### config.mk
export PLATFORM = ihp-sg13g2
export DESIGN_NAME = serial_fcs_inserter_flat
export DESIGN_NICKNAME = d
export VERILOG_FILES = /design/src/rtl/serial_fcs_inserter_if.sv /design/src/rtl/serial_fcs_inserter.sv /design/src/flat_wrapper.sv
export SDC_FILE = /design/constraint.sdc
export NUM_CORES = 1
export LEC_CHECK = 0
export BUFFER_PORTS_ARGS = -buffer_cell sg13g2_buf_2
export CORE_AREA = 20 20 140 143
export DETAILED_ROUTE_END_ITERATION = 6
export DIE_AREA = 0 0 160 163
export PLACE_DENSITY = 0.82
export SLEW_MARGIN = 25
export SYNTH_ARGS = -nofsm -noshare
export SYNTH_HDL_FRONTEND = slang
export SYNTH_SLANG_ARGS = --single-unit
export TNS_END_PERCENT = 5
### constraint.sdc
create_clock -name clk -period 1.55 [get_ports clk]
set_input_delay 0.0775 -clock clk [delete_from_list [all_inputs] [get_ports clk]]
set_output_delay 0.0775 -clock clk [all_outputs]
set_load 0.05 [all_outputs]
### src/rtl/serial_fcs_inserter_if.sv
// serial_fcs_inserter_if
//   Bit-serial stream bundle between the TX frame serializer, the FCS
//   inserter and the line driver.
//
//   in_valid / in_ready : upstream handshake, a bit moves when both are high
//   in_data             : serial bit in transmission order
//   in_sof / in_eof     : first preamble bit / last payload bit markers
//   out_valid           : out_data carries a line bit this cycle
//   out_data            : serial bit to the line
//   out_sof / out_eof   : first bit of frame / last FCS bit markers
//
//   modport master : the side that sources in_* and sinks out_*
//   modport slave  : the FCS inserter itself
interface serial_fcs_inserter_if;
  logic in_valid;
  logic in_ready;
  logic in_data;
  logic in_sof;
  logic in_eof;
  logic out_valid;
  logic out_data;
  logic out_sof;
  logic out_eof;

  modport master (
    output in_valid,
    output in_data,
    output in_sof,
    output in_eof,
    input  in_ready,
    input  out_valid,
    input  out_data,
    input  out_sof,
    input  out_eof
  );

  modport slave (
    input  in_valid,
    input  in_data,
    input  in_sof,
    input  in_eof,
    output in_ready,
    output out_valid,
    output out_data,
    output out_sof,
    output out_eof
  );
endinterface

### src/rtl/serial_fcs_inserter.sv
// serial_fcs_inserter
//   Bit-serial Ethernet transmit FCS generator. Preamble/SFD bits after
//   in_sof are forwarded untouched; every later bit is forwarded and run
//   through CRC-32 (poly 04C11DB7, init all-ones, MSB-first shift). After the
//   in_eof bit the complemented CRC is shifted out MSB-first, which puts the
//   reflected Ethernet FCS on the wire LSB-first. in_ready is dropped while
//   the block generates bits on its own.
//
//   Optional feature, macro SERIAL_FCS_PAD_EN: short payloads are padded with
//   zero bits (included in the CRC) up to MIN_PAYLOAD_BITS before the FCS.
//
// Ports
//   clk        : clock
//   reset      : asynchronous active-low reset
//   bus        : serial_fcs_inserter_if.slave (in_* handshake, out_* stream)
//   busy       : state is not IDLE
//   abort      : one-cycle pulse, in_eof accepted during the preamble
//   fcs_value  : FCS of the last completed frame
module serial_fcs_inserter #(
  parameter int unsigned PREAMBLE_BITS    = 64,
  parameter int unsigned MIN_PAYLOAD_BITS = 480
) (
  input  logic                 clk,
  input  logic                 reset,
  serial_fcs_inserter_if.slave bus,
  output logic                 busy,
  output logic                 abort,
  output logic [31:0]          fcs_value
);

  // Both lengths are compared against the 16-bit bit counter.
  if (PREAMBLE_BITS < 1 || PREAMBLE_BITS > 65535 ||
      MIN_PAYLOAD_BITS > 65535) begin : g_param_range_error
    $error("serial_fcs_inserter: PREAMBLE_BITS/MIN_PAYLOAD_BITS out of range");
  end

  localparam logic [31:0] CRC_POLY = 32'h04C11DB7;
  localparam logic [15:0] PRE_LEN  = 16'(PREAMBLE_BITS);
`ifdef SERIAL_FCS_PAD_EN
  localparam logic [15:0] MIN_LEN  = 16'(MIN_PAYLOAD_BITS);
`endif

  typedef enum logic [2:0] {
    ST_IDLE     = 3'd0,
    ST_PREAMBLE = 3'd1,
    ST_DATA     = 3'd2,
`ifdef SERIAL_FCS_PAD_EN
    ST_PAD      = 3'd3,
`endif
    ST_FCS      = 3'd4
  } state_t;

  state_t      state_q, state_d;
  logic [15:0] bit_c_q, bit_c_d;
  logic [31:0] crc_q, crc_d;
  logic [31:0] fcs_q, fcs_d;
  logic        in_ready_q, in_ready_d;
  logic        out_valid_q, out_valid_d;
  logic        out_data_q, out_data_d;
  logic        out_sof_q, out_sof_d;
  logic        out_eof_q, out_eof_d;
  logic        abort_q, abort_d;

  logic        accept;
  logic [15:0] bit_c_inc;

  function automatic logic [31:0] crc_step(input logic [31:0] crc,
                                           input logic        d);
    logic fb;
    fb = d ^ crc[31];
    return {crc[30:0], 1'b0} ^ (fb ? CRC_POLY : 32'h0000_0000);
  endfunction

  assign accept    = bus.in_valid && in_ready_q;
  // Saturating so an over-long frame cannot wrap into a "short" count.
  assign bit_c_inc = (bit_c_q == '1) ? bit_c_q : bit_c_q + 16'd1;

  always_comb begin
    state_d     = state_q;
    bit_c_d     = bit_c_q;
    crc_d       = crc_q;
    fcs_d       = fcs_q;
    out_valid_d = 1'b0;
    out_data_d  = 1'b0;
    out_sof_d   = 1'b0;
    out_eof_d   = 1'b0;
    abort_d     = 1'b0;

    unique case (state_q)
      ST_IDLE: begin
        // Bits arriving without in_sof are swallowed here.
        if (accept && bus.in_sof) begin
          out_valid_d = 1'b1;
          out_data_d  = bus.in_data;
          out_sof_d   = 1'b1;
          crc_d       = '1;
          if (bus.in_eof) begin
            abort_d = 1'b1;
            bit_c_d = '0;
          end else if (PRE_LEN == 16'd1) begin
            state_d = ST_DATA;
            bit_c_d = '0;
          end else begin
            state_d = ST_PREAMBLE;
            bit_c_d = 16'd1;
          end
        end
      end

      ST_PREAMBLE: begin
        if (accept) begin
          out_valid_d = 1'b1;
          out_data_d  = bus.in_data;
          if (bus.in_eof) begin
            abort_d = 1'b1;
            state_d = ST_IDLE;
            bit_c_d = '0;
          end else if (bit_c_inc == PRE_LEN) begin
            state_d = ST_DATA;
            bit_c_d = '0;
          end else begin
            bit_c_d = bit_c_inc;
          end
        end
      end

      ST_DATA: begin
        if (accept) begin
          out_valid_d = 1'b1;
          out_data_d  = bus.in_data;
          crc_d       = crc_step(crc_q, bus.in_data);
          bit_c_d     = bit_c_inc;
          if (bus.in_eof) begin
`ifdef SERIAL_FCS_PAD_EN
            if (bit_c_inc < MIN_LEN) begin
              state_d = ST_PAD;
            end else begin
              state_d = ST_FCS;
              bit_c_d = '0;
              fcs_d   = ~crc_d;
            end
`else
            state_d = ST_FCS;
            bit_c_d = '0;
            fcs_d   = ~crc_d;
`endif
          end
        end
      end

`ifdef SERIAL_FCS_PAD_EN
      ST_PAD: begin
        out_valid_d = 1'b1;
        out_data_d  = 1'b0;
        crc_d       = crc_step(crc_q, 1'b0);
        bit_c_d     = bit_c_inc;
        if (bit_c_inc >= MIN_LEN) begin
          state_d = ST_FCS;
          bit_c_d = '0;
          fcs_d   = ~crc_d;
        end
      end
`endif

      ST_FCS: begin
        // Shifting the register out MSB-first emits the reflected FCS LSB-first.
        out_valid_d = 1'b1;
        out_data_d  = ~crc_q[31];
        crc_d       = {crc_q[30:0], 1'b0};
        bit_c_d     = bit_c_q + 16'd1;
        if (bit_c_q == 16'd31) begin
          out_eof_d = 1'b1;
          state_d   = ST_IDLE;
          bit_c_d   = '0;
        end
      end

      default: begin
        state_d = ST_IDLE;
        bit_c_d = '0;
      end
    endcase

    in_ready_d = (state_d == ST_IDLE) || (state_d == ST_PREAMBLE) ||
                 (state_d == ST_DATA);
  end

  always_ff @(posedge clk or negedge reset) begin
    if (!reset) begin
      state_q     <= ST_IDLE;
      bit_c_q     <= '0;
      crc_q       <= '1;
      fcs_q       <= '0;
      in_ready_q  <= 1'b0;
      out_valid_q <= 1'b0;
      out_data_q  <= 1'b0;
      out_sof_q   <= 1'b0;
      out_eof_q   <= 1'b0;
      abort_q     <= 1'b0;
    end else begin
      state_q     <= state_d;
      bit_c_q     <= bit_c_d;
      crc_q       <= crc_d;
      fcs_q       <= fcs_d;
      in_ready_q  <= in_ready_d;
      out_valid_q <= out_valid_d;
      out_data_q  <= out_data_d;
      out_sof_q   <= out_sof_d;
      out_eof_q   <= out_eof_d;
      abort_q     <= abort_d;
    end
  end

  assign bus.in_ready  = in_ready_q;
  assign bus.out_valid = out_valid_q;
  assign bus.out_data  = out_data_q;
  assign bus.out_sof   = out_sof_q;
  assign bus.out_eof   = out_eof_q;
  assign busy          = (state_q != ST_IDLE);
  assign abort         = abort_q;
  assign fcs_value     = fcs_q;

endmodule

### src/flat_wrapper.sv
// flat-port wrapper written by rule: the top's interface ports become plain ports
module serial_fcs_inserter_flat 
#(
  parameter int unsigned PREAMBLE_BITS    = 64,
  parameter int unsigned MIN_PAYLOAD_BITS = 480
)
  (clk, reset, busy, abort, fcs_value, bus_in_valid, bus_in_data, bus_in_sof, bus_in_eof, bus_in_ready, bus_out_valid, bus_out_data, bus_out_sof, bus_out_eof);
  serial_fcs_inserter_if bus_i ();
  input  logic clk;
  input  logic reset;
  output logic busy;
  output logic abort;
  output logic [31:0] fcs_value;
  input wire logic [$bits(bus_i.in_valid)-1:0] bus_in_valid;
  input wire logic [$bits(bus_i.in_data)-1:0] bus_in_data;
  input wire logic [$bits(bus_i.in_sof)-1:0] bus_in_sof;
  input wire logic [$bits(bus_i.in_eof)-1:0] bus_in_eof;
  output wire logic [$bits(bus_i.in_ready)-1:0] bus_in_ready;
  output wire logic [$bits(bus_i.out_valid)-1:0] bus_out_valid;
  output wire logic [$bits(bus_i.out_data)-1:0] bus_out_data;
  output wire logic [$bits(bus_i.out_sof)-1:0] bus_out_sof;
  output wire logic [$bits(bus_i.out_eof)-1:0] bus_out_eof;
  assign bus_i.in_valid = bus_in_valid;
  assign bus_i.in_data = bus_in_data;
  assign bus_i.in_sof = bus_in_sof;
  assign bus_i.in_eof = bus_in_eof;
  assign bus_in_ready = bus_i.in_ready;
  assign bus_out_valid = bus_i.out_valid;
  assign bus_out_data = bus_i.out_data;
  assign bus_out_sof = bus_i.out_sof;
  assign bus_out_eof = bus_i.out_eof;
  serial_fcs_inserter #(.PREAMBLE_BITS(PREAMBLE_BITS), .MIN_PAYLOAD_BITS(MIN_PAYLOAD_BITS)) u_core (.clk(clk), .reset(reset), .bus(bus_i), .busy(busy), .abort(abort), .fcs_value(fcs_value));
endmodule
**Yosys cells after proc, flatten, opt, wreduce, memory -nomap -nowiden**

Index checks and enable logic that the tools add are counted.
Widths: inputs -> output; s select.

- Input bits: 6
- Register bits: 89
- Word-level logic and storage cells: 74
- Output and inout bits: 39

- Bitwise gates (word level): 4
- Add/subtract/negate cells: 1
- Muxes and demuxes: 36
- Reductions and logical operators: 12
- Equality and inequality tests: 11

Operators by type and width:

| kind | count |
|---|---|
| $mux 16 | 8 |
| $pmux 32 s3 | 1 |
| $mux 32 | 2 |
| $pmux 16 s4 | 1 |
| $not 32->32 | 1 |
| $xor 32x32->32 | 1 |
| $mux 27 | 1 |
| $mux 3 | 8 |
| $add 16x1->16 const B | 1 |
| $eq 16x16->1 const B | 1 |
| $eq 16x5->1 const B | 1 |
| $eq 16x7->1 const B | 1 |
| $pmux 3 s4 | 1 |
| $mux 1 | 11 |
| $reduce_and 3->1 | 3 |
| $eq 3x1->1 const B | 2 |
| $eq 3x2->1 const B | 2 |
| $logic_not 3->1 | 2 |
| $ne 2x1->1 const B | 3 |
| $pmux 1 s3 | 2 |
| $reduce_bool 3->1 | 2 |
| $eq 3x3->1 const B | 1 |
| $logic_and 1x1->1 | 2 |
| $logic_or 1x1->1 | 2 |
| other kinds (4) | 4 |

**Logic depth before layout (Yosys ltp)**

Gate-level depths: netlist of the first run.

- Depth after elaboration: 10
- Mapped depth: 8
- Mapped depth without buffers: 5

**Worst setup path before layout of the first run**

Ideal clock, no wire load.

- Path type: register to register
- Start: register u_core.in_ready_q, in the netlist u_core.bus.in_ready
- End: register u_core.bit_c_q[13]
- Buffers on the path: 1
- Slack: 0.287 ns
- Library setup time: 0.139 ns
- Period minus slack after synthesis: 1.263 ns
- Data required time: 1.411 ns
- Arrival time: 1.123 ns
- Cell stages (with the launch flop): 7
- Path through: dfrbpq_1 > nand2_1 > o21ai_1 > and2_1 > buf_1 > nand3_1 > a221oi_1

- Longest elaborated chain between the ends: 4
- Elaborated cells on any way between the ends: 6
- Classes of those cells: 3 x eq/ne; 3 x reduce/logical

RTL lines:

| item | RTL line | source |
|---|---|---|
| start, declared | serial_fcs_inserter.sv:57 | `logic in_ready_q, in_ready_d;` |
| start signal, assigned | serial_fcs_inserter.sv:205 | `in_ready_q <= in_ready_d;` |
| $logic_and 1x1->1 (*) | serial_fcs_inserter.sv:74 | `assign accept = bus.in_valid && in_ready_q;` |
| $logic_and 1x1->1 | serial_fcs_inserter.sv:92 | `if (accept && bus.in_sof) begin` |
| $ne 2x1->1 (no source line) | - |  |
| $reduce_and 3->1 (no source line) (*) | - |  |
| end signal, assigned | serial_fcs_inserter.sv:202 | `bit_c_q <= bit_c_d;` |
| end, declared | serial_fcs_inserter.sv:54 | `logic [15:0] bit_c_q, bit_c_d;` |

Mark *: on every way between the ends. The rest lies on a longest branch, timed or not.
A chain may end at the register's enable or synchronous reset.

**Worst setup path after layout of the first run**

- Start: register u_core.state_q[0]
- End: register u_core.bit_c_q[3]

- Longest elaborated chain between the ends: 3
- Elaborated cells on any way between the ends: 9
- Classes of those cells: 6 x eq/ne; 1 x mux; 2 x reduce/logical

RTL lines:

| item | RTL line | source |
|---|---|---|
| start, declared | serial_fcs_inserter.sv:53 | `state_t state_q, state_d;` |
| start signal, assigned | serial_fcs_inserter.sv:201 | `state_q <= state_d;` |
| $eq 3x2->1 (tied with other cells) | serial_fcs_inserter.sv:89 | `unique case (state_q)` |
| $ne 2x1->1 (no source line) | - |  |
| $reduce_and 3->1 (no source line) | - |  |

Parallel ways exist; a longest one is shown, timed or not.

==> results of run 1 <==
logic make-up (layout without fill, tap and decap cells):
family	after synthesis	count (layout)
AOI/OAI and AO/OA	112	112
DFF	89	89
xor gates and xnor gates	15	15
muxes	19	19
and+or+nand+nor	170	170
buffers and inverters	44	150
Yosys cell counts:
| library cell | instances | share of area (%) |
|---|---|---|
| dfrbpq_1 | 89 | 56 |
| nand2_1 | 72 | 6.7 |
| o21ai_1 | 59 | 6.9 |
| nor2_1 | 42 | 3.9 |
| a21oi_1 | 40 | 4.7 |
| mux2_1 | 19 | 4.5 |
| inv_1 | 17 | 1.2 |
| buf_1 | 14 | 1.3 |
| xnor2_1 | 14 | 2.6 |
| buf_2 | 11 | 1.3 |
| and2_1 | 9 | 1.1 |
| nor3_1 | 9 | 1.1 |
| a22oi_1 | 8 | 1.1 |
| nand3_1 | 8 | 0.94 |
| nand4_1 | 8 | 1.1 |
| nor2b_1 | 5 | 0.59 |
| and4_1 | 4 | 0.75 |
| a221oi_1 | 3 | 0.56 |
| nor4_1 | 3 | 0.42 |
| buf_8 | 2 | 0.61 |
| nand2b_1 | 2 | 0.23 |
| nor3_2 | 2 | 0.42 |
| or3_1 | 2 | 0.33 |
| a21o_1 | 1 | 0.16 |
| a21oi_2 | 1 | 0.19 |
| and4_2 | 1 | 0.21 |
| nand3b_1 | 1 | 0.16 |
| nor4_2 | 1 | 0.28 |
| or2_1 | 1 | 0.12 |
| xor2_1 | 1 | 0.19 |
worst max-delay path, stage by stage (launching register included):
cell,delay (ns)
dfrbpq_1,0.22
buf_1,0.15
inv_1,0.16
nand2_1,0.19
nand2_1,0.18
buf_1,0.17
a21oi_1,0.10
o21ai_1,0.10
final timing paths:
path	start	endpoint	slack (ns)
min in group asynchronous	reset	u_core.crc_q[13]	0.32
max	u_core.state_q[0]	u_core.bit_c_q[3]	0.16
max in group asynchronous	reset	u_core.crc_q[1]	0.70
max reg2reg	u_core.state_q[0]	u_core.bit_c_q[3]	0.16
min reg2reg	u_core.crc_q[20]	u_core.crc_q[20]	0.30
min	bus_in_valid	u_core.state_q[0]	0.02
power by group through the flow:
| stage | sequential (mW) | combinational [mW] | clock, mW |
|---|---|---|---|
| after global placement | 3.18 | 0.245 | 0 |
| after detailed placement | 3.18 | 0.254 | 0 |
| after floorplan | 3.20 | 0.138 | 0 |
| final | 3.15 | 0.262 | 1.37 |
| after global routing | 3.15 | 0.287 | 1.47 |
| after CTS | 3.15 | 0.262 | 1.39 |
stage by stage:
stage | power [mW] | util (%) | std cells | instance area, µm² | hold WS (ns)
after floorplan | 3.34 | - | 449 | 7740 | 0.165
after detailed placement | 3.44 | 59.8 | 527 | 8380 | 0.270
final | 4.78 | 63.4 | 555 | 8870 | 0.0198
after global placement | 3.43 | 59.8 | 527 | 8380 | 0.266
after global routing | 4.91 | 63.4 | 555 | 8870 | 0.0128
after CTS | 4.80 | 63.4 | 555 | 8870 | 0.00631
final cells by class:
| class | instances | area (µm²) |
|---|---|---|
| fillers | 688 | 5130 |
| inverters | 17 | 92.5 |
| flip-flops and latches | 89 | 4360 |
| multi-input cells | 316 | 3040 |
| clock inverters | 7 | 38.1 |
| repair buffers | 109 | 949 |
| clock buffers | 17 | 392 |
state kept, by name (all words and copies together) (netlist names):
register,cells
u_core.crc_q,32
u_core.fcs_value,32
u_core.bit_c_q,16
u_core.state_q,3
u_core.abort,1
u_core.bus.in_ready,1
u_core.bus.out_data,1
u_core.bus.out_eof,1
u_core.bus.out_sof,1
u_core.bus.out_valid,1
per-layer routing:
| layer | wire length (µm) | share of wire (%) | up-vias |
|---|---|---|---|
| Metal1 | - | - | 1822 |
| Metal2 | 7500 | 55 | 1588 |
| Metal3 | 5630 | 41 | 118 |
| Metal4 | 441 | 3.3 | 0 |
| Metal5 | 0 | 0 | - |
timing repair:
item / in CTS / in global routing
endpoints found under the hold margin: 5 / 0
hold buffers: 4 / 0
gates resized for setup: 0 / 0
==> flow_metrics.env, run 1 <==
export IMPL_dr_pass1_iters=4
export IMPL_clock_latency_ns=0.34
export IMPL_die_x_um=160
export IMPL_postCtsSetupRepairBufs=0
export IMPL_grt_max_degree=17
export IMPL_arrival_ns=1.59
export IMPL_metal3_usage_pct=10.7
export IMPL_row_count=31
export IMPL_grt_overflow_total=0
export IMPL_viasPerCell=6.36
export IMPL_antenna_found_initial=0
export IMPL_start_kind="register"
export IMPL_syn_area_um2=7740
export IMPL_most_common_layout_cells="89 x dfrbpq_1, 72 x nand2_1, 59 x o21ai_1"
export IMPL_crit_path_end_kind="register"
export IMPL_status="finished with violations"
export IMPL_crit_type="register to register"
export IMPL_clk_pin_slew_worst_paths_ns=0.04
export IMPL_antenna_left=0
export IMPL_syn_to_final_growth_pct=14.6
export IMPL_synth_distinct_cells=30
export IMPL_rsz0062_at_grt="no"
export IMPL_ir_drop_mv=6.69
export IMPL_tightest_slew_ns=0.346
export IMPL_required_ns=1.76
export IMPL_violations="max-fanout violations"
export IMPL_io_buffers=44
export IMPL_synth_area_per_cell_um2=17.2
export IMPL_synth_xor_area_share_pct=2.81
export IMPL_cts_inserted_buffers=17
export IMPL_synthMuxAreaShare_pct=4.45
export IMPL_cts_sinks=89
export IMPL_routed_wl_um=13600
export IMPL_dp_hpwl_um=10500
export IMPL_metal4_usage_pct=0
export IMPL_io_pin_count=45
export IMPL_htreeDepth=4
export IMPL_clock_path_buffers=2
export IMPL_slew_violations=0
export IMPL_synth_compound_area_share_pct=13.6
export IMPL_core_um2=14000
export IMPL_grt_pass1_wl_um=21600
export IMPL_seq_area_frac_synth_pct=56.3
export IMPL_hold_viol_final=0
export IMPL_busiest_layer="Metal2"
export IMPL_synth_seq_cells=89
export IMPL_p_sw_mw=0.766
export IMPL_clock_skew_ns=0.00668
export IMPL_cts_tree="built"
export IMPL_power_density_nw_per_um2=538
export IMPL_syn_inst=449
export IMPL_grt_usage_pct=7.13
export IMPL_synth_comb_area_leader="simple AND/OR/NAND/NOR gates"
export IMPL_drc=0
export IMPL_fin_crit_sh_pct=89.5
export IMPL_pre_cts_slack_ns=0.215
export IMPL_drv_fanout=1
export IMPL_fmax_mhz=721
export IMPL_setup_slack_ns=0.163
export IMPL_synth_simple_area_share_pct=18.4
export IMPL_diodes=0
export IMPL_total_leakage_power_nw=373
export IMPL_die_area_um2=26100
export IMPL_reg2reg_depth=7
export IMPL_pwr_share_comb_pct=5.5
export IMPL_drive_gt1_share_pct=13.2
export IMPL_start_util_pct=55.3
export IMPL_die_h_um=163
export IMPL_maxCapViolCount=0
export IMPL_seq_power_share_pct=65.9
export IMPL_nWellTaps=0
export IMPL_grt_pass1_vias=3414
export IMPL_crit_fanout=8
export IMPL_power_internal_mw=4.01
export IMPL_vias=3528
export IMPL_drtIter0Drc=175
export IMPL_metal2_usage_pct=18.9
export IMPL_hp_class="input pin to register"
export IMPL_slew_headroom_pct=86.2
export IMPL_post_route_min_period_ns=1.39
export IMPL_mostFrequentLayoutCell="dfrbpq_1"
export IMPL_finalSetupViolations=0
export IMPL_switching_share_pct=16.0
export IMPL_whs_path_depth=4
export IMPL_fin_setup_tns_ns=0
export IMPL_synth_nets=455
export IMPL_place_congestion=0.500
export IMPL_final_nets=556
export IMPL_yosysWarnings=1
export IMPL_cts_root_buf="buf_4"
export IMPL_wl_per_cell_um=24.4
export IMPL_power_frac_clock_pct=28.6
Note: power is estimated with default switching activity, not from simulation.
==> run 2, diff against run 1 <==
--- a/config.mk
+++ b/config.mk
@@ -10,5 +10,5 @@
 export DETAILED_ROUTE_END_ITERATION = 6
 export DIE_AREA = 0 0 160 163
-export PLACE_DENSITY = 0.82
+export PLACE_DENSITY_LB_ADDON = 0.12
 export SLEW_MARGIN = 25
 export SYNTH_ARGS = -nofsm -noshare
==> constraint.sdc (replaced) <==
create_clock -name clk -period 1.55 [get_ports clk]
set_input_delay 0.0775 -clock clk [delete_from_list [all_inputs] [get_ports clk]]
set_output_delay 0.0775 -clock clk [all_outputs]
set_load 0.01 [all_outputs]
==> run 2 against run 1 <==
Core utilization increased by 0.10 points. Total power fell by 0.10%. Largest power group unchanged. Clock skew decreased by 0.0036 ns. Critical endpoint is now u_core.crc_q[20]. Die area unchanged. Sequential power about the same. Largest cell class unchanged. The flow still finishes with violations (max-fanout violations). Non-clock buffer count is the same.
==> flow_metrics.env, run 2 (synthesis gave the netlist of run 1 again) <==
export IMPL_path_buf_inv=3
export IMPL_post_route_min_period_ns=1.42
export IMPL_cpMostUsedCell="buf_1"
export IMPL_crit_cells=8
export IMPL_cts_tree="built"
export IMPL_final_nets=556
export IMPL_crit_fanout=8
export IMPL_most_common_layout_cells="89 x dfrbpq_1, 72 x nand2_1, 59 x o21ai_1"
export IMPL_dr_wl_metal4_um=577
export IMPL_place_congestion=0.478
export IMPL_r2r_slack_ns=0.13
export IMPL_dr_pass1_iters=4
export IMPL_routed_wl_um=13300
export IMPL_grt_pass1_wl_um=21200
export IMPL_crit_type="register to register"
export IMPL_postCtsSetupRepairBufs=0
export IMPL_path_cells="buf_1 > nor2_1 > nor3_1 > o21ai_1 > buf_1 > buf_1 > nand2_1 > o21ai_1"
export IMPL_arrival_ns=1.62
export IMPL_r2r_start="u_core.state_q[1]"
export IMPL_drv_fanout=1
export IMPL_drive_gt1_share_pct=14.6
export IMPL_nWellTaps=0
export IMPL_io_pin_count=45
export IMPL_metal2Wirelength_um=7400
export IMPL_crit_path_end_kind="register"
export IMPL_max_stage_delay_ns=0.23
export IMPL_die_x_um=160
export IMPL_vias=3561
export IMPL_viasPerCell=6.42
export IMPL_critPathCapture="u_core.crc_q[20]"
export IMPL_rsz0062_at_grt="no"
export IMPL_core_um2=14000
export IMPL_hp_class="input pin to register"
export IMPL_dp_hpwl_um=10100
export IMPL_fin_area_um2=8890
export IMPL_start_kind="register"
export IMPL_grt_pass1_vias=3408
export IMPL_start_util_pct=55.3
export IMPL_slew_violations=0
export IMPL_cts_inserted_buffers=17
export IMPL_row_count=31
export IMPL_clock_skew_ns=0.00304
export IMPL_clk_pin_slew_worst_paths_ns=0.04
export IMPL_io_buffers=44
export IMPL_required_ns=1.75
export IMPL_tightest_slew_ns=0.373
export IMPL_grt_usage_pct=7.01
export IMPL_drc=0
export IMPL_clock_latency_ns=0.33
export IMPL_fill_cells=705
export IMPL_crit_start="u_core.state_q[1]"
export IMPL_syn_to_final_growth_pct=14.8
export IMPL_htreeDepth=4
export IMPL_wl_per_cell_um=23.9
export IMPL_fmax_mhz=705
export IMPL_cts_sinks=89
export IMPL_diodes=0
export IMPL_placed_area_um2=8390
export IMPL_r2r_end="u_core.crc_q[20]"
export IMPL_violations="max-fanout violations"
export IMPL_wl_metal3_um=5290
export IMPL_fin_crit_sh_pct=91.5
export IMPL_antenna_found_initial=0
export IMPL_slew_headroom_pct=85.1
export IMPL_total_leakage_power_nw=369
export IMPL_cts_resized=0
export IMPL_power_density_nw_per_um2=537
export IMPL_antenna_left=0
export IMPL_fin_setup_tns_ns=0
export IMPL_mostFrequentLayoutCell="dfrbpq_1"
export IMPL_reg2reg_depth=8
export IMPL_clock_path_buffers=2
export IMPL_hold_viol_final=0
export IMPL_status="finished with violations"
export IMPL_grt_max_degree=17
export IMPL_cts_root_buf="buf_4"
export IMPL_ir_drop_mv=12.8
export IMPL_grt_overflow_total=0
export IMPL_critPathTopFamily="buffers and inverters"
export IMPL_die_h_um=163
export IMPL_die_area_um2=26100
export IMPL_drtIter0Drc=222
export IMPL_maxCapViolCount=0
export IMPL_finalSetupViolations=0
export IMPL_slowest_stage="dfrbpq_1"
[run 2: cell types whose count changed in the layout (fill, tap and decap cells not counted)]
cell   before  now
buf_1      54   46
buf_2      49   57
[run 2: worst min path at each step]
stage,start,to,depth (start not counted)
floorplan,reset,u_core.abort,0
global route,bus_in_data,u_core.bus.out_data,5
finish,bus_in_data,u_core.bus.out_data,5
global placement,bus_in_sof,u_core.bus.out_sof,3
detailed placement,bus_in_sof,u_core.bus.out_sof,3
CTS,bus_in_data,u_core.bus.out_data,5
[run 2: stage by stage]
step                      util (%)  power, mW  hold slack [ns]  cells  worst slack (ns)
final                         63.5       4.77           0.0299    555             0.131
after global routing          63.5       4.91           0.0300    555            0.0365
after CTS                     63.5       4.80           0.0277    555             0.156
after detailed placement      59.9       3.43            0.271    527             0.170
after global placement        59.9       3.42            0.268    527             0.225
after floorplan                  -       3.32            0.165    449             0.385
[run 2: report_power, final]
part | switching (mW) | total, mW | internal, mW
logic | 0.159 | 0.250 | 0.0909
registers | 0.0146 | 3.15 | 3.13
clock network | 0.580 | 1.37 | 0.791
total | 0.754 | 4.77 | 4.02
[run 2: routing by layer]
metal	share of wire (%)	global-route usage, %
Metal2	56	19.4
Metal3	40	9.88
Metal4	4.4	0.0529
Metal5	0	0
[run 2: repair_timing]
| item | 4_1_cts | 5_1_grt |
|---|---|---|
| hold buffers | 4 | 0 |
| endpoints found under the setup margin | 0 | 0 |
| endpoints found under the hold margin | 6 | 0 |
[run 2: layout make-up]
class / count / area, µm² / area share, %
Sequential cell: 89 / 4360 / 49.1
Clock inverter: 7 / 38.1 / 0.429
Inverter: 17 / 92.5 / 1.04
Multi-Input combinational cell: 316 / 3040 / 34.2
Timing Repair Buffer: 109 / 963 / 10.8
Clock buffer: 17 / 392 / 4.41
[run 2: tightest hold or removal path, cell delays in order]
cell	delay (ns)
buf_2	0.07
inv_1	0.03
nor3_1	0.05
nand2_1	0.04
o21ai_1	0.06
==> run 3, diff against run 2 <==
Settings changed: CORE_AREA 20 20 140 143 to 20 20 153 156, DIE_AREA 0 0 160 163 to 0 0 173 176.
==> run 3 against run 2 <==
Clock skew hardly changed. Largest power group unchanged. Routed wire length is 3.9% higher. Core utilization is 12 points lower. The run still ends with max-fanout violations unresolved.
==> flow_metrics.env, run 3 (synthesis gave the netlist of run 1 again) <==
export IMPL_die_h_um=176
export IMPL_grt_usage_pct=6.29
export IMPL_hp_class="input pin to asynchronous set/reset pin"
export IMPL_viasPerCell=6.24
export IMPL_clk_pin_slew_worst_paths_ns=0.04
export IMPL_tightest_slew_ns=0.494
export IMPL_arrival_ns=1.65
export IMPL_final_nets=554
export IMPL_slew_violations=0
export IMPL_crit_fanout=8
export IMPL_drc=0
export IMPL_maxCapViolCount=0
export IMPL_total_leakage_power_nw=583
export IMPL_slowest_stage="nor4_2"
export IMPL_core_um2=17500
export IMPL_dp_hpwl_um=10400
export IMPL_critPathTopFamily="buffers and inverters"
export IMPL_required_ns=1.77
export IMPL_max_stage_delay_ns=0.31
export IMPL_multiInputGateArea_um2=3040
export IMPL_clock_path_buffers=2
export IMPL_antenna_left=0
export IMPL_wl_per_cell_um=24.9
export IMPL_grt_pass1_vias=3509
export IMPL_clock_skew_ns=0.00311
export IMPL_register_area_um2=4360
export IMPL_vias=3451
export IMPL_post_route_min_period_ns=1.43
export IMPL_start_util_pct=44.2
export IMPL_grt_max_degree=17
export IMPL_routed_wl_um=13800
export IMPL_cpMostUsedCell="buf_1"
export IMPL_clock_latency_ns=0.34
export IMPL_fill_cells=1006
export IMPL_drtIter0Drc=147
export IMPL_path_buf_inv=4
export IMPL_rsz0062_at_grt="no"
export IMPL_finalSetupViolations=0
export IMPL_path_cells="buf_1 > inv_1 > nor4_2 > buf_2 > buf_1 > nor2_1 > a21oi_1"
export IMPL_slew_headroom_pct=80.3
export IMPL_cts_inserted_buffers=17
export IMPL_hold_viol_final=0
export IMPL_ir_drop_mv=4.46
export IMPL_place_congestion=0.499
export IMPL_row_count=35
export IMPL_fin_crit_sh_pct=92.3
export IMPL_io_buffers=44
export IMPL_cts_resized=0
export IMPL_antenna_found_initial=0
export IMPL_dp_cells=526
export IMPL_dr_pass1_iters=4
export IMPL_htreeDepth=4
export IMPL_cts_root_buf="buf_4"
export IMPL_cts_sinks=89
export IMPL_die_area_um2=30400
export IMPL_fmax_mhz=699
export IMPL_grt_pass1_wl_um=22100
export IMPL_status="finished with violations"
export IMPL_grt_overflow_total=0
export IMPL_violations="max-fanout violations"
export IMPL_io_pin_count=45
export IMPL_start_kind="register"
export IMPL_drive_gt1_share_pct=15.2
export IMPL_power_density_nw_per_um2=535
export IMPL_syn_to_final_growth_pct=15.6
export IMPL_most_common_layout_cells="89 x dfrbpq_1, 72 x nand2_1, 59 x o21ai_1"
export IMPL_mostFrequentLayoutCell="dfrbpq_1"
export IMPL_drv_fanout=1
export IMPL_crit_type="register to register"
export IMPL_p_total_mw=4.79
export IMPL_crit_path_end_kind="register"
export IMPL_fin_cells=553
export IMPL_diodes=0
export IMPL_nWellTaps=0
export IMPL_cts_tree="built"
export IMPL_die_x_um=173
export IMPL_fin_setup_tns_ns=0
## run 3: cell types whose count changed in the layout (fill, tap and decap cells not counted), sizes merged
| cell | before | now |
|---|---|---|
| dlygate4sd3 | 4 | 3 |
| buf | 122 | 121 |
## run 3: final timing paths
kind                                   startpoint                   end  slack (ns)  cells past startpoint
worst max-delay path            u_core.state_q[1]  u_core.fcs_value[23]        0.12                      7
worst min-delay path                        reset     u_core.bit_c_q[2]       0.005                      1
worst max register to register  u_core.state_q[1]  u_core.fcs_value[23]        0.12                      7
worst min register to register   u_core.crc_q[24]      u_core.crc_q[24]        0.30                      2
max in group asynchronous                   reset       u_core.crc_q[5]        1.00                      3
min in group clk                      bus_in_data   u_core.bus.out_data        0.01                      5
## run 3: timing repair
action / 4_1_cts / 5_1_grt
setup buffers: 0 / 0
endpoints found under the hold margin: 3 / 0
hold buffers: 3 / 0
## run 3: final cells by class
class | instances | area share [%]
clock buffers | 17 | 4.38
clock inverters | 7 | 0.426
inverters | 17 | 1.03
flip-flops and latches | 89 | 48.7
multi-input cells | 316 | 34.0
repair buffers | 107 | 11.5
## run 3: stage by stage
| stage | hold slack (ns) | setup slack [ns] | util, % | area [µm²] |
|---|---|---|---|---|
| after floorplan | 0.165 | 0.385 | - | 7740 |
| final | 0.00528 | 0.120 | 51.1 | 8950 |
| after global routing | 0.00282 | 0.0285 | 51.1 | 8950 |
| after CTS | 0.00492 | 0.140 | 51.1 | 8950 |
| after detailed placement | 0.268 | 0.156 | 48.3 | 8470 |
| after global placement | 0.266 | 0.172 | 48.3 | 8470 |
## run 3: where the power goes
group	internal [mW]	switching (mW)	total, mW
Sequential	3.13	0.0126	3.15
Combinational	0.102	0.163	0.265
Clock	0.792	0.586	1.38
Total	4.03	0.762	4.79
## run 3: layer usage
layer | track usage (%) | up-vias | routed length [µm]
Metal3 | 10.2 | 56 | 6270
Metal5 | 0 | - | 4
Metal1 | - | 1821 | -
Metal4 | 0 | 3 | 199
Metal2 | 15.6 | 1571 | 7300
